**src/rtl/alu_share_arb.sv**
```systemverilog
// Two-port front end for a single RV32I ALU: round-robin arbitration, one issue per
// cycle, and a one-entry registered response slot per requester.
module alu_share_arb #(
  parameter int N_BITS   = 32,
  parameter int TAG_BITS = 4
) (
  input  logic                     clk,
  input  logic                     rst_n,
  input  logic [1:0]               req_valid_i,
  output logic [1:0]               req_ready_o,
  input  logic [1:0][3:0]          req_op_i,
  input  logic [1:0][N_BITS-1:0]   req_a_i,
  input  logic [1:0][N_BITS-1:0]   req_b_i,
  input  logic [1:0][TAG_BITS-1:0] req_tag_i,
  output logic [1:0]               rsp_valid_o,
  input  logic [1:0]               rsp_ready_i,
  output logic [1:0][N_BITS-1:0]   rsp_data_o,
  output logic [1:0][TAG_BITS-1:0] rsp_tag_o,
  output logic [1:0]               rsp_err_o,
  output logic                     busy_o,
  output logic                     dbg_rr_ptr_o,
  output logic [1:0]               dbg_slot_full_o
);

  // Handshake: a transfer happens on a rising edge where valid && ready. Requesters hold
  // valid and payload stable until ready; responses stay stable while valid && !ready.

  localparam int SHW = $clog2(N_BITS);

  typedef enum logic {SLOT_EMPTY = 1'b0, SLOT_FULL = 1'b1} slot_e;

  slot_e                slot_q [2];
  slot_e                slot_d [2];
  logic [N_BITS-1:0]    data_q [2];
  logic [N_BITS-1:0]    data_d [2];
  logic [TAG_BITS-1:0]  tag_q  [2];
  logic [TAG_BITS-1:0]  tag_d  [2];
  logic [1:0]           err_q;
  logic [1:0]           err_d;
  logic                 rr_q;
  logic                 rr_d;

  logic [1:0]           elig;
  logic [1:0]           grant;
  logic                 win;
  logic [3:0]           op;
  logic [N_BITS-1:0]    op_a;
  logic [N_BITS-1:0]    op_b;
  logic [SHW-1:0]       shamt;
  logic [N_BITS-1:0]    alu_res;
  logic                 alu_err;

  // A full slot can accept a new result only if it is draining this same cycle.
  always_comb begin
    for (int p = 0; p < 2; p++) begin
      elig[p] = req_valid_i[p] && ((slot_q[p] == SLOT_EMPTY) || rsp_ready_i[p]);
    end
    grant = elig;
    if (&elig) begin
      grant = rr_q ? 2'b10 : 2'b01;
    end
  end

  assign win   = grant[1];
  assign op    = req_op_i[win];
  assign op_a  = req_a_i[win];
  assign op_b  = req_b_i[win];
  assign shamt = op_b[SHW-1:0];

  always_comb begin
    alu_res = '0;
    alu_err = 1'b0;
    case (op)
      4'b0000: alu_res = op_a + op_b;
      4'b0001: alu_res = op_a - op_b;
      4'b0010: alu_res = op_a << shamt;
      4'b0100: alu_res = {{(N_BITS-1){1'b0}}, ($signed(op_a) < $signed(op_b))};
      4'b0110: alu_res = {{(N_BITS-1){1'b0}}, (op_a < op_b)};
      4'b1000: alu_res = op_a ^ op_b;
      4'b1010: alu_res = op_a >> shamt;
      4'b1011: alu_res = $unsigned($signed(op_a) >>> shamt);
      4'b1100: alu_res = op_a | op_b;
      4'b1110: alu_res = op_a & op_b;
      default: alu_err = 1'b1;
    endcase
  end

  always_comb begin
    for (int p = 0; p < 2; p++) begin
      slot_d[p] = slot_q[p];
      data_d[p] = data_q[p];
      tag_d[p]  = tag_q[p];
      err_d[p]  = err_q[p];
      if (grant[p]) begin
        slot_d[p] = SLOT_FULL;
        data_d[p] = alu_res;
        tag_d[p]  = req_tag_i[p];
        err_d[p]  = alu_err;
      end else if ((slot_q[p] == SLOT_FULL) && rsp_ready_i[p]) begin
        slot_d[p] = SLOT_EMPTY;
      end
    end
    rr_d = (|grant) ? ~win : rr_q;
  end

  always_ff @(posedge clk or negedge rst_n) begin
    if (!rst_n) begin
      for (int p = 0; p < 2; p++) begin
        slot_q[p] <= SLOT_EMPTY;
        data_q[p] <= '0;
        tag_q[p]  <= '0;
      end
      err_q <= '0;
      rr_q  <= 1'b0;
    end else begin
      for (int p = 0; p < 2; p++) begin
        slot_q[p] <= slot_d[p];
        data_q[p] <= data_d[p];
        tag_q[p]  <= tag_d[p];
      end
      err_q <= err_d;
      rr_q  <= rr_d;
    end
  end

  always_comb begin
    for (int p = 0; p < 2; p++) begin
      rsp_valid_o[p]     = (slot_q[p] == SLOT_FULL);
      dbg_slot_full_o[p] = (slot_q[p] == SLOT_FULL);
      rsp_data_o[p]      = data_q[p];
      rsp_tag_o[p]       = tag_q[p];
    end
  end

  assign rsp_err_o    = err_q;
  assign req_ready_o  = grant;
  assign busy_o       = (|rsp_valid_o) || (|req_valid_i);
  assign dbg_rr_ptr_o = rr_q;

endmodule
```
**config.mk**
```make
export PLATFORM = ihp-sg13g2
export DESIGN_NAME = alu_share_arb
export DESIGN_NICKNAME = d
export VERILOG_FILES = /design/src/rtl/alu_share_arb.sv
export SDC_FILE = /design/constraint.sdc
export NUM_CORES = 1
export LEC_CHECK = 0
export ABC_AREA = 1
export BUFFER_PORTS_ARGS = -buffer_cell sg13g2_buf_2
export CORE_ASPECT_RATIO = 1.2
export CORE_UTILIZATION = 30
export CTS_CLUSTER_DIAMETER = 150
export DETAILED_ROUTE_END_ITERATION = 8
export RECOVER_POWER = 100
export SLEW_MARGIN = 0
export SYNTH_ARGS = -nofsm -noshare
export SYNTH_HDL_FRONTEND = slang
export SYNTH_SLANG_ARGS = --single-unit
export TNS_END_PERCENT = 100
```
**constraint.sdc**
```tcl
create_clock -name clk -period 7.1 [get_ports clk]
set_clock_uncertainty 0.15 [all_clocks]
set_input_delay 1.065 -clock clk [delete_from_list [all_inputs] [get_ports clk]]
set_output_delay 1.065 -clock clk [all_outputs]
set_load 0.02 [all_outputs]
```
**ihp-sg13g2_excerpts/config.mk**
```make
# Excerpt of ihp-sg13g2/config.mk
# The design's config.mk overrides what is set with ?=.
export DONT_USE_CELLS += \
sg13g2_lgcp_1 \
sg13g2_sighold \
sg13g2_slgcp_1 \
sg13g2_dfrbp_2
export IO_PLACER_V ?= Metal2
export IO_PLACER_H ?= Metal3
export CORE_MARGIN ?= 17.5
export PLACE_DENSITY ?= 0.65
export MIN_ROUTING_LAYER    ?= Metal2
export MAX_ROUTING_LAYER    ?= Metal5
```
**ihp-sg13g2_excerpts/tech.lef**
```lef
# Excerpt of ihp-sg13g2/lef/sg13g2_tech.lef
LAYER Metal1
  TYPE ROUTING ;
  DIRECTION HORIZONTAL ;
  PITCH 0.42 ;
  WIDTH 0.16 ;
END Metal1
LAYER Metal2
  TYPE ROUTING ;
  DIRECTION VERTICAL ;
  PITCH 0.48 ;
  WIDTH 0.20 ;
END Metal2
LAYER Metal3
  TYPE ROUTING ;
  DIRECTION HORIZONTAL ;
  PITCH 0.42 ;
  WIDTH 0.20 ;
END Metal3
LAYER Metal4
  TYPE ROUTING ;
  DIRECTION VERTICAL ;
  PITCH 0.48 ;
  WIDTH 0.20 ;
END Metal4
LAYER Metal5
  TYPE ROUTING ;
  DIRECTION HORIZONTAL ;
  PITCH 0.42 ;
  WIDTH 0.20 ;
END Metal5
# Excerpt of ihp-sg13g2/lef/sg13g2_stdcell.lef
SITE CoreSite
  CLASS CORE ;
  SIZE 0.48 BY 3.78 ;
END CoreSite
```
**ihp-sg13g2_excerpts/setRC.tcl**
```tcl
# Excerpt of ihp-sg13g2/setRC.tcl
# kohm/um and pF/um, for estimates until the routed wires are extracted.
set_layer_rc -layer Metal2 -resistance 2.53519E-03 -capacitance 1.69121E-04
set_layer_rc -layer Metal3 -resistance 1.54329E-03 -capacitance 1.82832E-04
set_layer_rc -layer Metal4 -resistance 6.31424E-04 -capacitance 1.66454E-04
set_layer_rc -layer Metal5 -resistance 6.84051E-04 -capacitance 8.57431E-05
set_wire_rc -signal -resistance 2.07259E-03 -capacitance 1.73072E-04
set_wire_rc -clock -resistance 2.48603E-03 -capacitance 1.44812E-04
```
**ihp-sg13g2_excerpts/cells.lib**
```liberty
/* Parts of the Liberty data used for synthesis and timing (excerpt, values as in the source). It
   holds, for a selection of cell families, the type with the most total area after synthesis (run
   1). It also covers part of the worst setup path after layout (run 1). Delay tables are given for
   some arcs of that path. The other tables are samples, cut to their first index points. Other
   cells, attributes and tables are omitted. */
/* ihp-sg13g2/lib/sg13g2_stdcell_typ_1p20V_25C.lib */
library (sg13g2_stdcell_typ_1p20V_25C) {
  delay_model : table_lookup;
  capacitive_load_unit (1,pf);
  leakage_power_unit : "1pW";
  time_unit : "1ns";
  voltage_unit : "1V";
  nom_temperature : 25;
  nom_voltage : 1.2;
  operating_conditions (sg13g2_stdcell_typ_1p20V_25C) {
    process : 1;
    temperature : 25;
    voltage : 1.2;
  }
  power_lut_template (POWER_7x7ds1) {
    variable_1 : input_transition_time;
    variable_2 : total_output_net_capacitance;
  }
  lu_table_template (TIMING_DELAY_7x7ds1) {
    variable_1 : input_net_transition;
    variable_2 : total_output_net_capacitance;
  }
  power_lut_template (passive_POWER_7x1ds1) {
    variable_1 : input_transition_time;
  }
  cell (sg13g2_buf_1) {
    area : 7.2576;
    pin (X) {
      direction : "output";
      function : "A";
      timing () {
        related_pin : "A";
        timing_sense : positive_unate;
        timing_type : combinational;
        cell_rise (TIMING_DELAY_7x7ds1) {
          index_1 ("0.0186, 0.0966, 0.174, 0.3294, 0.6408, 1.263, 2.5074");
          index_2 ("0.001, 0.0234, 0.039, 0.0648, 0.108, 0.18, 0.3");
          values ( \
            "0.0497009, 0.115315, 0.158891, 0.230819, 0.350969, 0.551218, 0.884669", \
            "0.0829743, 0.149228, 0.192875, 0.26469, 0.385024, 0.585176, 0.91895", \
            "0.103788, 0.170779, 0.214343, 0.286279, 0.406452, 0.606907, 0.940268", \
            "0.132908, 0.202704, 0.246186, 0.317797, 0.437829, 0.63809, 0.971759", \
            "0.172056, 0.249008, 0.292117, 0.363637, 0.483223, 0.683356, 1.01661", \
            "0.224761, 0.315172, 0.358203, 0.429152, 0.5489, 0.747993, 1.08054", \
            "0.295565, 0.406667, 0.45348, 0.525325, 0.64542, 0.845755, 1.1786" \
          );
        }
      }
    }
    pin (A) {
      direction : "input";
      capacitance : 0.00226339;
    }
  }
  cell (sg13g2_dfrbpq_1) {
    area : 48.9888;
    cell_leakage_power : 510.516;
    pin (Q) {
      direction : "output";
      function : "IQ";
    }
    pin (CLK) {
      direction : "input";
      capacitance : 0.00276968;
      internal_power () {
        rise_power (passive_POWER_7x1ds1) {
          index_1 ("0.0186, 0.0966");
          values ( \
            "0.0110468, 0.0106605" \
          );
        }
      }
    }
    pin (D) {
      direction : "input";
      capacitance : 0.00141962;
    }
    pin (RESET_B) {
      direction : "input";
      capacitance : 0.00508666;
    }
    ff (IQ,IQN) {
      clear : "RESET_B'";
      clocked_on : "CLK";
      next_state : "D";
    }
  }
  cell (sg13g2_inv_4) {
    area : 10.8864;
    pin (Y) {
      direction : "output";
      function : "!(A)";
      timing () {
        related_pin : "A";
        timing_sense : negative_unate;
        timing_type : combinational;
        cell_fall (TIMING_DELAY_7x7ds1) {
          index_1 ("0.0186, 0.0966, 0.174, 0.3294, 0.6408, 1.263, 2.5074");
          index_2 ("0.001, 0.0936, 0.156, 0.2592, 0.432, 0.72, 1.2");
          values ( \
            "0.0162646, 0.0721143, 0.106943, 0.164463, 0.260761, 0.421334, 0.688736", \
            "0.0319803, 0.117677, 0.155566, 0.214491, 0.310953, 0.471342, 0.73874", \
            "0.0399339, 0.151627, 0.196367, 0.260684, 0.359729, 0.520436, 0.787565", \
            "0.0498548, 0.202455, 0.260076, 0.338028, 0.4494, 0.616963, 0.884761", \
            "0.0632911, 0.277363, 0.355427, 0.458509, 0.59727, 0.791468, 1.07765", \
            "0.0809626, 0.381209, 0.492814, 0.63427, 0.822692, 1.06998, 1.41155", \
            "0.10351, 0.516585, 0.67809, 0.883321, 1.14304, 1.48649, 1.93155" \
          );
        }
      }
    }
    pin (A) {
      direction : "input";
      capacitance : 0.0112211;
    }
  }
  cell (sg13g2_nand2_1) {
    area : 7.2576;
    cell_leakage_power : 81.2456;
    pin (Y) {
      direction : "output";
      function : "!(A*B)";
      internal_power () {
        related_pin : "B";
        rise_power (POWER_7x7ds1) {
          index_1 ("0.0186, 0.0966");
          index_2 ("0.001, 0.0234");
          values ( \
            "0.00191815, 0.00206323", \
            "0.00176814, 0.00192937" \
          );
        }
      }
    }
    pin (A) {
      direction : "input";
      capacitance : 0.00288593;
    }
    pin (B) {
      direction : "input";
      capacitance : 0.00297812;
    }
  }
  cell (sg13g2_nand3_1) {
    area : 9.072;
    pin (Y) {
      direction : "output";
      function : "!(A*B*C)";
      timing () {
        related_pin : "A";
        timing_sense : negative_unate;
        timing_type : combinational;
        cell_fall (TIMING_DELAY_7x7ds1) {
          index_1 ("0.0186, 0.0966, 0.174, 0.3294, 0.6408, 1.263, 2.5074");
          index_2 ("0.001, 0.0234, 0.039, 0.0648, 0.108, 0.18, 0.3");
          values ( \
            "0.0439296, 0.180243, 0.273306, 0.426913, 0.684112, 1.11264, 1.82685", \
            "0.0694206, 0.217081, 0.310674, 0.464647, 0.722055, 1.15111, 1.86538", \
            "0.0856332, 0.252329, 0.347774, 0.502035, 0.759518, 1.18809, 1.90242", \
            "0.108146, 0.311207, 0.416124, 0.575859, 0.834069, 1.2623, 1.97746", \
            "0.140848, 0.401689, 0.527262, 0.708536, 0.98259, 1.41476, 2.12781", \
            "0.187646, 0.531913, 0.692326, 0.915855, 1.23504, 1.70455, 2.43509", \
            "0.254861, 0.712685, 0.926169, 1.21319, 1.61689, 2.17871, 2.99382" \
          );
        }
      }
    }
    pin (A) {
      direction : "input";
      capacitance : 0.00287977;
    }
    pin (B) {
      direction : "input";
      capacitance : 0.00300949;
    }
    pin (C) {
      direction : "input";
      capacitance : 0.00297917;
    }
  }
  cell (sg13g2_nor2_1) {
    area : 7.2576;
    cell_leakage_power : 82.9235;
    pin (Y) {
      direction : "output";
      function : "!(A+B)";
    }
    pin (A) {
      direction : "input";
      capacitance : 0.00304068;
    }
    pin (B) {
      direction : "input";
      capacitance : 0.00291906;
    }
  }
  cell (sg13g2_o21ai_1) {
    area : 9.072;
    cell_leakage_power : 126.64;
    pin (Y) {
      direction : "output";
      function : "!((A1+A2)*B1)";
    }
    pin (A1) {
      direction : "input";
      capacitance : 0.00337155;
    }
    pin (A2) {
      direction : "input";
      capacitance : 0.0033406;
    }
    pin (B1) {
      direction : "input";
      capacitance : 0.00320963;
    }
  }
}
```
# == Word-level counts from Yosys, hierarchy flattened ==
# Index checks and enable logic that the tools add are counted.
# totals
ff_bits,77
out_inout_bits,82
wordCells,61
# classes
add_sub_neg,2
order_cmp,3
n_eq_ne,9
shifts,3
muxes,14
n_bitwise,6
reduce_logical,15
# ops
op,count
case mux 32 bit (10 select lines),1
2-to-1 mux 32 bit,4
less-than comparator 32 bit,2
adder 32 bit,1
AND 32 bit,1
OR 32 bit,1
<< shifter 32 x 5 -> 32 bit,1
right shift 32 x 5 -> 32 bit,1
>>> shifter 32 x 5 -> 32 bit,1
subtractor 32 bit,1
XOR 32 bit,1
equality test 4 bit (second input constant),5
OR reduction 10 bit,1
equality test 4 x 3 -> 1 bit (second input constant),2
2-to-1 mux 4 bit,2
OR reduction 2 bit,3
2-to-1 mux 1 bit,5
equality test 4 x 1 -> 1 bit (second input constant),1
equality test 4 x 2 -> 1 bit (second input constant),1
logical AND 1 bit,4
zero test 4 bit,1
2-to-1 mux 2 bit,2
nonzero test 2 bit,2
logical OR 1 bit,3
other kinds (3),5

# == Depth between registers and ports, before layout ==
# Gate-level depths: netlist (run 1).
# logic_depth
depth_word,10
depth_mapped,57
ltp_nobuf,54

# == Worst setup path before layout (run 1) ==
# Ideal clock, no wire load.
# synth_path
kind,input port to flip-flop
start,input port rsp_ready_i[0]
end,"register data_q, in the netlist rsp_data_o[31]"
setup_ns,0.118
arrival_time_ns,4.028
t_required_ns,6.832
slack_ns,2.804
path_stages,50
path_buffers,5
path_cell_list,inv_4 -> nand2_2 -> nand3_1 -> buf_8 -> nand2_2 -> buf_8 -> nand2_1 -> nand2_2 -> buf_8 -> inv_4 -> buf_16 -> nor2_2 -> a21oi_1 -> a21oi_2 -> a21o_2 -> nand2_2 -> nand3_1 -> and2_1 -> [... 14 more ...] -> nand2_2 -> nand2_2 -> nand2_2 -> nand2_2 -> nand2_2 -> nand2_1 -> nand2_2 -> nand2_2 -> nand2_1 -> nand2_2 -> nand2_2 -> nand3_1 -> nand2_1 -> nor2_1 -> nor2b_1 -> nand2_2 -> nand2_2 -> nand2_2
# synth_via
elab_chain_len,8
elab_cells_between_ends,29
cone_classes,2 x add/sub; 9 x eq/ne; 3 x shift; 8 x mux; 3 x bitwise; 4 x reduce/logical
# synth_lines
element,line,rtl
from (decl),16,"input logic [1:0] rsp_ready_i,"
logical OR 1 bit (*),56,elig[p] = req_valid_i[p] && ((slot_q[p] == SLOT_EMPTY) || rsp_ready_i[p]);
logical AND 1 bit (*),56,
AND reduction 2 bit,59,if (&elig) begin
2-to-1 mux 2 bit (*),59,
2-to-1 mux 32 bit (implied by the code) (tied with other cells) (2 in series),66,assign op_a = req_a_i[win];
subtractor 32 bit (tied with other cells),75,4'b0001: alu_res = op_a - op_b;
case mux 32 bit (10 select lines),73,case (op)
"to (signal, indexed assignment)",118,data_q[p] <= data_d[p];
to (decl),34,logic [N_BITS-1:0] data_q [2];
# Every way passes the cells marked *; elsewhere a longest branch is shown, timed or not. The select of a mux whose other input is x is not followed.
# A chain may end at the register's enable or synchronous reset.

# == Final worst setup path (run 1) ==
# Same ends and word-level chain as after synthesis.

# == Use of the excerpt's cells after synthesis (run 1) ==
# synth_cell_usage
cell_type,count,total_area_um2
dfrbpq_1,77,3772.1
nand2_1,330,2395.0
o21ai_1,254,2304.3
nor2_1,199,1444.3
nand3_1,123,1115.9
buf_1,72,522.5
inv_4,4,43.5
types not in the excerpt (25),694,7136.5
total,1753,18734.1

# == Slew, load and delay along the final worst setup path (run 1) ==
# Extracted parasitics: loads include the wires, and delays are computed at the effective capacitance, not at the whole load.
# layout_path_start
kind,input port to flip-flop
port_arrival_ns,1.0650
# layout_path_arcs
cell_type,pins,edge_in_out,wire_delay_in_ns,input_transition_ns,load_cap_pF,arc_delay_ns
buf_1,A->X,rise->rise,0.0000,0.0001,0.0119,0.0735
inv_4,A->Y,rise->fall,0.0001,0.0560,0.0041,0.0261
nand2_1,A->Y,fall->rise,0.0000,0.0158,0.0146,0.0603
nand3_1,A->Y,rise->fall,0.0001,0.0752,0.0214,0.1937
nand2_1,A->Y,fall->rise,0.0001,0.1968,0.0208,0.1575
buf_1,A->X,rise->rise,0.0002,0.1327,0.0328,0.1853
buf_1,A->X,rise->rise,0.0005,0.1397,0.0378,0.2014
buf_1,A->X,rise->rise,0.0004,0.1597,0.0423,0.2186
buf_1,A->X,rise->rise,0.0019,0.1779,0.0315,0.1940
buf_1,A->X,rise->rise,0.0003,0.1347,0.0287,0.1744
buf_1,A->X,rise->rise,0.0004,0.1232,0.0287,0.1712
buf_1,A->X,rise->rise,0.0002,0.1231,0.0321,0.1808
[... 27 more ...],n/a,n/a,n/a,n/a,n/a,n/a
nand2_1,A->Y,rise->fall,0.0001,0.0355,0.0166,0.1032
nand2_1,A->Y,fall->rise,0.0001,0.1060,0.0075,0.0708
nand2_1,A->Y,rise->fall,0.0001,0.0548,0.0073,0.0696
nand3_1,A->Y,fall->rise,0.0000,0.0614,0.0083,0.0627
nand2_1,A->Y,rise->fall,0.0001,0.0577,0.0106,0.0856
nand2_2,A->Y,fall->rise,0.0001,0.0898,0.0156,0.0655
nand2_1,A->Y,rise->fall,0.0001,0.0524,0.0037,0.0523
nand2_1,A->Y,fall->rise,0.0000,0.0399,0.0036,0.0366
nand3_1,A->Y,rise->fall,0.0000,0.0438,0.0072,0.0912
nand2_2,A->Y,fall->rise,0.0001,0.0917,0.0134,0.0617
nand2_2,A->Y,rise->fall,0.0001,0.0485,0.0064,0.0486
nand2_2,A->Y,fall->rise,0.0001,0.0875,0.0020,0.0387
# layout_capture
arrival_time_ns,5.9301
t_required_ns,7.1140
slack_ns,1.1839

==> metrics.md, run 1 <==
| Metric | Value |
|---|---|
| Setup WS post-layout | `1.18 ns` |
| Worst-Margin Slew | `0.553 ns` |
| DR vias/cell | `6.42` |
| Simple-Gate Fraction of Synth Area | `0.394` |
| DRT Pass-1 Iters | `5` |
| Top Ports | `232` |
| Slowest CP cell | `buf_1` |
| Total negative slack | `0 ns` |
| Final wirelength | `59,000 um` |
| Unrepaired setup endpoints after global routing | `no` |
| Vias post-DR | `13.1k` |
| Final worst path period share | `0.833` |
| Initial antenna violation count | `0` |
| Nature of the critical path startpoint | `input pin` |
| Die ar. | `81,200 sq um` |
| Min-delay src | `rsp_data_o[62]` |
| Vias in the first global route | `12.6k` |
| Setup Slack @ Placement | `1.44 ns` |
| Drt wl/cell | `29.0 um` |
| Placed Area | `20,600 sq um` |
| Yosys cell types | `32` |
| CTS-repair resized insts | `0` |
| Iteration-0 DRC Markers | `1,147` |
| Critical Path Fanout Max | `8` |
| Core Area | `61,900 sq um` |
| Synth Net Count | `1,903` |
| Largest net degree at the start of global routing | `9` |
| PortBufs | `231` |
| Number of cell rows | `72` |
| Metal4 wire length | `5540 um` |
| CTS Buffer Depth | `3` |
| Die W | `263 um` |
| Register area share after synthesis | `0.201` |
| DR WL Metal3 | `25,900 um` |
| Most common cell on crit path | `nand2_1` |
| Outcome | `complete, no violations` |
| HPWL Detailed | `51,700 um` |
| Final #Nets | `2,183` |
| Count of final setup violators | `0` |
| Min-Delay Path Class | `flip-flop to flip-flop` |
| Starting Density | `0.303` |
| Total CTS buffers | `25` |
| Total power | `2.57 mW` |
| CP required | `7.11 ns` |
| Compound-Gate Fraction of Synth Area | `0.218` |
| Worst Path Class, Setup | `input pin to flip-flop` |
| Xor and xnor area share after synthesis | `0.00310` |
| CTS tree | `done` |
| Die Height | `309 um` |
| Fin. max-slew vios | `0` |
| # Max-Cap Violations | `0` |
| Fill count | `4,348` |
| Synthesized area | `18,700 sq um` |
| Ant diodes | `0` |
| Skew-Pair Late Insertion Delay | `0.28 ns` |
| Final hold violations | `0` |
| DR top layer | `Metal5` |
| Post-route ant nets | `0` |
| Worst vdd ir | `1090 uV` |
| Yosys warning count | `1` |
| Mean Syn Cell Area | `10.7 sq um` |
| Critical R2R Launch | `dbg_slot_full_o[0]` |
| Max-fanout violation count | `0` |
| H-tree depth | `4` |
| Cells after synthesis | `1,753` |
| Design area | `21,100 sq um` |
| Share of layout cells above drive strength 1 | `0.119` |
| Main combinational cell family by area after synthesis | `simple AND/OR/NAND/NOR gates` |
| CTS Sinks | `77` |
| Power Density | `122 nW/um^2` |
| LEAKAGE | `2610 nW` |
| Portion of netlist area occupied by mux cells | `0.0639` |
| Clock transition at the registers of the reported paths | `0.02 ns` |
| Wl on Metal2 | `27,500 um` |
| Hold WS | `0.139 ns` |
| GRT Total Usage | `0.0926` |
| Critical path arrival | `5.93 ns` |
| Crit. End Element | `flip-flop` |
| Tmin final | `5.92 ns` |
| First-pass GRT wire length | `87,300 um` |
| Syn-to-layout area delta | `12.6%` |
| CP startpoint | `rsp_ready_i[0]` |
| DR DRC count | `0` |
| CTS Hold Bufs | `0` |
| Post-synthesis register bit count | `77` |
| Setup Fix Bufs, Post-CTS | `0` |
| Fmax | `169 MHz` |
| CTS root buffer | `buf_8` |
| Gpl congestion | `0.602` |
| Max_slew headroom | `0.780` |
| Tap Cells | `0` |
| Max incr delay on CP | `0.22 ns` |
| Total global routing overflow | `0` |
[kinds of logic (layout without fill, tap and decap cells)]
logic type / Yosys count / count (layout)
xor gates and xnor gates: 4 / 4
and+or+nand+nor: 895 / 895
muxes: 66 / 66
DFF: 77 / 77
AOI/OAI and AO/OA: 420 / 420
buffers and inverters: 291 / 572
[final cells by class]
type | instances | area, sq um | share of cell area
clock buffers | 25 | 764 | 0.0362
clock inverters | 3 | 16.3 | 0.000774
inverters | 180 | 1010 | 0.0478
multi-input cells | 1385 | 12600 | 0.599
flip-flops and latches | 77 | 3770 | 0.179
repair buffers | 364 | 2910 | 0.138
[registers in the layout (all words and copies together) (netlist names)]
register and flops:
dbg_rr_ptr_o 1, rsp_data_o 64, rsp_err_o 2, rsp_tag_o 8, dbg_slot_full_o 2
[final timing paths]
path	endpoint	slack (ns)	cells past startpoint
max in group asynchronous	rsp_tag_o[3]	5.18	4
hold / removal	rsp_data_o[62]	0.14	2
setup reg to reg	rsp_data_o[31]	1.86	49
setup / recovery	rsp_data_o[31]	1.18	51
hold reg to reg	rsp_data_o[62]	0.14	2
min in group asynchronous	rsp_data_o[51]	0.95	1
[metrics by stage]
step / util / instances
floorplan: - / 1753
global placement: 0.332 / 2006
detailed placement: 0.332 / 2006
CTS: 0.345 / 2034
global route: 0.341 / 2034
finish: 0.341 / 2034
[report_power, final]
part | switching (mW) | total, mW | internal, mW
Sequential | 0.0579 | 0.882 | 0.824
Clock | 0.145 | 0.486 | 0.339
Combinational | 0.799 | 1.20 | 0.403
[critical path, delay by kind of cell]
family,cells,cell delay [ns]
buffers and inverters,12,1.74
AND/OR/NAND/NOR,37,2.87
AO/OA/AOI/OAI,2,0.25
[placed cells by master, fill, tap and decap left out, types with 77 or more instances in the layout]
cell and count:
nand2_1 355, o21ai_1 254, buf_1 218, nor2_1 200, inv_1 175, buf_2 146, nand3_1 123, nand2b_1 90
a21oi_1 87, dfrbpq_1 77
[layer usage]
metal / up-vias / GRT usage
Metal5: - / 0
Metal4: 11 / 0.00951
Metal3: 644 / 0.145
Metal2: 6001 / 0.225
Metal1: 6397 / -
[synth_stat cells]
| cell type | count | share of area |
|---|---|---|
| buf_1 | 72 | 0.028 |
| and2_1 | 17 | 0.0082 |
| nor4_1 | 7 | 0.0041 |
| a21oi_2 | 4 | 0.0031 |
| nand2_2 | 80 | 0.046 |
| mux2_1 | 66 | 0.064 |
| nand2b_1 | 90 | 0.044 |
| and3_1 | 4 | 0.0027 |
| a22oi_1 | 36 | 0.021 |
| buf_4 | 11 | 0.0085 |
| nor2_1 | 199 | 0.077 |
| dfrbpq_1 | 77 | 0.20 |
| xnor2_1 | 4 | 0.0031 |
| a21o_2 | 1 | 0.00077 |
| a21oi_1 | 85 | 0.041 |
| inv_2 | 6 | 0.0023 |
| inv_1 | 170 | 0.049 |
| buf_2 | 12 | 0.0058 |
| a221oi_1 | 25 | 0.019 |
| nor2b_1 | 13 | 0.0063 |
| a21o_1 | 15 | 0.010 |
| buf_16 | 2 | 0.0048 |
| nand3b_1 | 4 | 0.0027 |
| buf_8 | 14 | 0.018 |
| nand2_1 | 330 | 0.13 |
| inv_4 | 4 | 0.0023 |
| o21ai_1 | 254 | 0.12 |
| nand3_1 | 123 | 0.060 |
| nor2_2 | 4 | 0.0023 |
| nand4_1 | 14 | 0.0081 |
| nor3_1 | 8 | 0.0039 |
| nand2b_2 | 2 | 0.0015 |
No activity file was read; power rests on OpenSTA's default activity.
==> run 2: changes to the inputs <==
clock period = 5.3 ns   (was 7.1 ns; I/O delays follow)
==> run 2 against run 1 <==
Against the previous run:
- global-route usage hardly changed
- die area stayed put
- cell count is 0.29% higher
- total power is 34% higher
- largest cell class unchanged
- largest power group unchanged
==> metrics.md, run 2 (same netlist as run 1, synthesis figures left out) <==
| Metric | Value |
|---|---|
| Outcome | `complete, no violations` |
| Iteration-0 DRC Markers | `1,201` |
| Logic pwr share | `0.470` |
| Design area | `21,200 sq um` |
| Tmin final | `4.79 ns` |
| Post-Layout Cell Count | `2,040` |
| Placed Area | `20,600 sq um` |
| Fin. max-slew vios | `0` |
| Skew-Pair Late Insertion Delay | `0.28 ns` |
| Clock power share | `0.188` |
| Slowest CP cell | `o21ai_1` |
| CTS tree | `done` |
| Final wirelength | `59,500 um` |
| DRT Pass-1 Iters | `5` |
| Worst Path Class, Setup | `input pin to flip-flop` |
| Share of layout cells above drive strength 1 | `0.131` |
| Max-fanout violation count | `0` |
| Worst vdd ir | `3160 uV` |
| LEAKAGE | `2610 nW` |
| CTS Buffer Depth | `3` |
| Cell Int Power | `2.11 mW` |
| R2r setup slk | `0.90 ns` |
| Vias in the first global route | `12.4k` |
| Total net switching power | `1.35 mW` |
| DR DRC count | `0` |
| Switching Share | `0.390` |
| First-pass GRT wire length | `86,800 um` |
| GRT Total Usage | `0.0929` |
| Register area | `3770 sq um` |
| Core Area | `61,900 sq um` |
| Tap Cells | `0` |
| CTS Sinks | `77` |
| Crit. End Element | `flip-flop` |
| CP required | `5.31 ns` |
| Critical R2R Launch | `dbg_slot_full_o[0]` |
| DR vias/cell | `6.44` |
| Drt wl/cell | `29.2 um` |
| Area of the multi-input gates | `12,700 sq um` |
| Starting Density | `0.303` |
| Total negative slack | `0 ns` |
| Nature of the critical path startpoint | `input pin` |
| Syn-to-layout area delta | `13.3%` |
| Die Height | `309 um` |
| Initial antenna violation count | `0` |
| Final core utilization | `0.343` |
| Worst-case reg-to-reg path depth | `40` |
| Worst-Margin Slew | `0.565 ns` |
| Most common cell on crit path | `nand2_1` |
| Ant diodes | `0` |
| Power Density | `163 nW/um^2` |
| CTS Hold Bufs | `0` |
| Unrepaired setup endpoints after global routing | `no` |
| Max incr delay on CP | `0.49 ns` |
| Min-Delay Path Class | `flip-flop to flip-flop` |
| HPWL Detailed | `52,100 um` |
| # Max-Cap Violations | `0` |
| Fill count | `4,306` |
| Most common cell after layout, fill and taps aside | `nand2_1` |
| Total global routing overflow | `0` |
| Critical Path Fanout Max | `8` |
| Die W | `263 um` |
| Min-delay src | `rsp_data_o[60]` |
| Fmax | `209 MHz` |
| Max_slew headroom | `0.775` |
| Final #Nets | `2,189` |
| Largest net degree at the start of global routing | `9` |
| Sequential power share | `0.342` |
| Clock transition at the registers of the reported paths | `0.02 ns` |
| Die ar. | `81,200 sq um` |
| Worst Hold Path Cells | `2` |
| Final hold violations | `0` |
| Final worst path period share | `0.903` |
| Number of cell rows | `72` |
| Setup Fix Bufs, Post-CTS | `0` |
| Reg2reg end | `rsp_data_o[30]` |
| Vias post-DR | `13.1k` |
| Post-route ant nets | `0` |
| Placed Cells incl. Taps | `2,012` |
| Hold WS | `0.137 ns` |
| Most frequent cells in the layout | `nand2_1 (336), o21ai_1 (254), buf_1 (223)` |
| CTS root buffer | `buf_8` |
| CTS-repair resized insts | `0` |
| PortBufs | `231` |
| Max reg flops | `64` |
| Critical path arrival | `4.80 ns` |
| Gpl congestion | `0.606` |
| Total CTS buffers | `25` |
| Hold EP | `rsp_data_o[60]` |
| Top Ports | `232` |
| H-tree depth | `4` |
| Count of final setup violators | `0` |
[run 2: final cells by class]
| class | instances | area share |
|---|---|---|
| clock inverter | 3 | 0.000769 |
| multi-input combinational | 1385 | 0.599 |
| inverter | 180 | 0.0477 |
| clock buffer | 25 | 0.0360 |
| timing repair buffer | 370 | 0.139 |
| sequential | 77 | 0.178 |
[run 2: worst max-delay path by stage]
stage	start	end	cells after the start
3_3_place_gp	rsp_ready_i[0]	rsp_data_o[60]	42
3_5_place_dp	rsp_ready_i[0]	rsp_data_o[30]	42
2_1_floorplan	rsp_ready_i[0]	rsp_data_o[31]	50
5_1_grt	rsp_ready_i[0]	rsp_data_o[31]	48
4_1_cts	rsp_ready_i[0]	rsp_data_o[30]	42
6_report	rsp_ready_i[0]	rsp_data_o[30]	42
[run 2: stage by stage]
| stage | total power [mW] | setup WS, ns |
|---|---|---|
| 2_1_floorplan | 2.30 | 1.27 |
| 3_5_place_dp | 2.85 | 0.306 |
| 6_report | 3.46 | 0.513 |
| 5_1_grt | 3.67 | 0.0791 |
| 4_1_cts | 3.51 | 0.594 |
| 3_3_place_gp | 2.83 | 0.417 |
[run 2: worst max-delay path: cells and delay by family]
family	cells	cell delay [ns]
compound gates	3	0.73
xor+xnor	1	0.07
buf+inv	4	0.35
simple gates	34	2.87
[run 2: power groups by stage]
stage | Clock [mW] | Sequential [mW] | Combinational (mW)
floorplan | 0 | 1.30 | 0.994
global placement | 0 | 1.19 | 1.64
detailed placement | 0 | 1.19 | 1.66
CTS | 0.654 | 1.19 | 1.67
global route | 0.680 | 1.20 | 1.79
finish | 0.650 | 1.18 | 1.63
[run 2: layer usage]
layer,track usage,vias to the layer above,wire length (um)
Metal2,0.227,6002,27300
Metal4,0.0111,12,6280
Metal5,0,-,46
Metal1,-,6407,-
Metal3,0.143,716,25900
==> run 3: changes to the inputs <==
clock period = 4.1 ns   (was 5.3 ns; I/O delays follow)
==> run 3 against run 2 <==
Against the previous run:
- the flow now finishes with violations (max-fanout violations)
- combinational power grew 40%
- clock-buffer cell count decreased by 8
- worst hold slack improved by 0.0050 ns
- wire length up 3.8%
- non-clock buffer count rose by 113
- via count up 4.4%
- clock power increased by 28%
- sequential power is 30% higher
- sequential share of layout area fell by 0.96 points
- largest power group unchanged
- die area is the same
==> metrics.md, run 3 (same netlist as run 1, synthesis figures left out) <==
| Metric | Value |
|---|---|
| Outcome | `finished, violations left` |
| Failing checks | `max-fanout violations` |
| Final wirelength | `61,800 um` |
| Sequential power share | `0.329` |
| Unrepaired setup endpoints after global routing | `yes` |
| Die Height | `309 um` |
| Setup Slack @ Placement | `-0.102 ns` |
| Top Ports | `232` |
| Most common cell on crit path | `nand2_2` |
| Max incr delay on CP | `0.22 ns` |
| Worst Path Class, Setup | `input pin to flip-flop` |
| HPWL Detailed | `53,400 um` |
| Post-Layout Cell Count | `2,145` |
| Tmin final | `3.91 ns` |
| Starting Density | `0.303` |
| PortBufs | `231` |
| Max_slew headroom | `0.813` |
| Initial antenna violation count | `0` |
| Logic pwr share | `0.492` |
| DR DRC count | `0` |
| H-tree depth | `4` |
| Design area | `22,400 sq um` |
| CTS root buffer | `buf_8` |
| Syn-to-layout area delta | `19.8%` |
| CTS Hold Bufs | `0` |
| Power Density | `207 nW/um^2` |
| Fmax | `256 MHz` |
| Share of layout cells above drive strength 1 | `0.179` |
| LEAKAGE | `2550 nW` |
| Min-Delay Path Class | `flip-flop to flip-flop` |
| Worst-Margin Slew | `0.470 ns` |
| Iteration-0 DRC Markers | `1,300` |
| Most common cell after layout, fill and taps aside | `nand2_1` |
| Number of cell rows | `72` |
| Crit. End Element | `flip-flop` |
| Drt wl/cell | `28.8 um` |
| GRT Total Usage | `0.0956` |
| Fill count | `4,254` |
| Final #Nets | `2,294` |
| Final hold violations | `0` |
| Gpl congestion | `0.602` |
| First-pass GRT wire length | `89,400 um` |
| Critical path arrival | `3.94 ns` |
| Most frequent cells in the layout | `nand2_1 (321), o21ai_1 (254), buf_2 (239)` |
| Register area | `3770 sq um` |
| Cell Int Power | `2.85 mW` |
| Slowest CP cell | `o21ai_1` |
| Worst vdd ir | `4180 uV` |
| Total net switching power | `1.79 mW` |
| Vias in the first global route | `12.7k` |
| CTS tree | `done` |
| Placed Cells incl. Taps | `2,086` |
| Nature of the critical path startpoint | `input pin` |
| Ant diodes | `0` |
| CTS Sinks | `77` |
| CTS Buffer Depth | `2` |
| Skew-Pair Late Insertion Delay | `0.29 ns` |
| Switching Share | `0.385` |
| CP delay by family, top | `simple AND/OR/NAND/NOR gates` |
| Largest net degree at the start of global routing | `17` |
| Placed Area | `21,200 sq um` |
| Post-route ant nets | `0` |
| Setup WS post-layout | `0.192 ns` |
| DR vias/cell | `6.39` |
| DRT Pass-1 Iters | `5` |
| Critical Path Fanout Max | `6` |
| Core Area | `61,900 sq um` |
| Die ar. | `81,200 sq um` |
| Die W | `263 um` |
| # Max-Cap Violations | `0` |
| CP required | `4.13 ns` |
| Vias post-DR | `13.7k` |
| Max-fanout violation count | `1` |
| Clock transition at the registers of the reported paths | `0.03 ns` |
| Max reg flops | `64` |
| Count of final setup violators | `0` |
| Clock power share | `0.179` |
| Buf/Inv on CP | `4` |
| Tap Cells | `0` |
| Final worst path period share | `0.953` |
| Area of the multi-input gates | `12,800 sq um` |
| Total global routing overflow | `0` |
| Fin. max-slew vios | `0` |
| Total CTS buffers | `17` |
-- run 3: cell types whose count changed in the layout (fill, tap and decap cells not counted), moves of 9 or more --
| cell | delta |
|---|---|
| buf_8 | -10 |
| buf_1 | +12 |
| buf_2 | +92 |
| buf_16 | +9 |
| nand2_2 | +15 |
| nand2_1 | -15 |
-- run 3: layout make-up --
type | instances | share of cell area
Multi-Input combinational cell | 1385 | 0.570
Timing Repair Buffer | 483 | 0.182
Sequential cell | 77 | 0.168
Inverter | 180 | 0.0455
Clock buffer | 17 | 0.0334
Clock inverter | 3 | 0.000728
-- run 3: worst paths after layout --
path	start	end	slack, ns	depth (start not counted)
setup / recovery	rsp_ready_i[0]	rsp_data_o[32]	0.19	54
hold / removal	rsp_data_o[60]	rsp_data_o[60]	0.14	2
setup reg to reg	dbg_slot_full_o[0]	rsp_data_o[32]	0.35	52
hold reg to reg	rsp_data_o[60]	rsp_data_o[60]	0.14	2
max in group asynchronous	rst_n	rsp_tag_o[3]	2.41	5
min in group asynchronous	rst_n	rsp_data_o[24]	0.46	1
-- run 3: per-layer routing --
metal,global-route usage,wire [um]
Metal2,0.235,28300
Metal3,0.147,26700
Metal4,0.00956,6640
Metal5,0.0000853,96
-- run 3: worst min-delay path, stage by stage (launching register included) --
cell and delay (ns):
dfrbpq_1 0.17, nand2_1 0.04, nand2_1 0.04
-- run 3: per-stage QoR --
| step | power [mW] | hold slack [ns] | TNS (ns) | utilization |
|---|---|---|---|---|
| 2_1_floorplan | 2.97 | 0.180 | 0 | - |
| 3_3_place_gp | 3.70 | 0.136 | -0.0551 | 0.343 |
| 3_5_place_dp | 3.73 | 0.138 | -0.808 | 0.343 |
| 4_1_cts | 4.58 | 0.148 | 0 | 0.355 |
| 5_1_grt | 4.92 | 0.159 | -1.06 | 0.362 |
| 6_report | 4.65 | 0.142 | 0 | 0.362 |
-- run 3: power groups by stage --
stage                     sequential [mW]  combinational (mW)  clock (mW)
final                                1.53                2.28       0.833
after global routing                 1.55                2.49       0.876
after CTS                            1.53                2.20       0.846
after detailed placement             1.54                2.19           0
after global placement               1.53                2.17           0
after floorplan                      1.68                1.28           0
-- run 3: what timing repair did --
action                     in CTS  in global routing
resized for setup               0                 31
setup endpoints to repair       0                 22
setup buffers                   0                 39
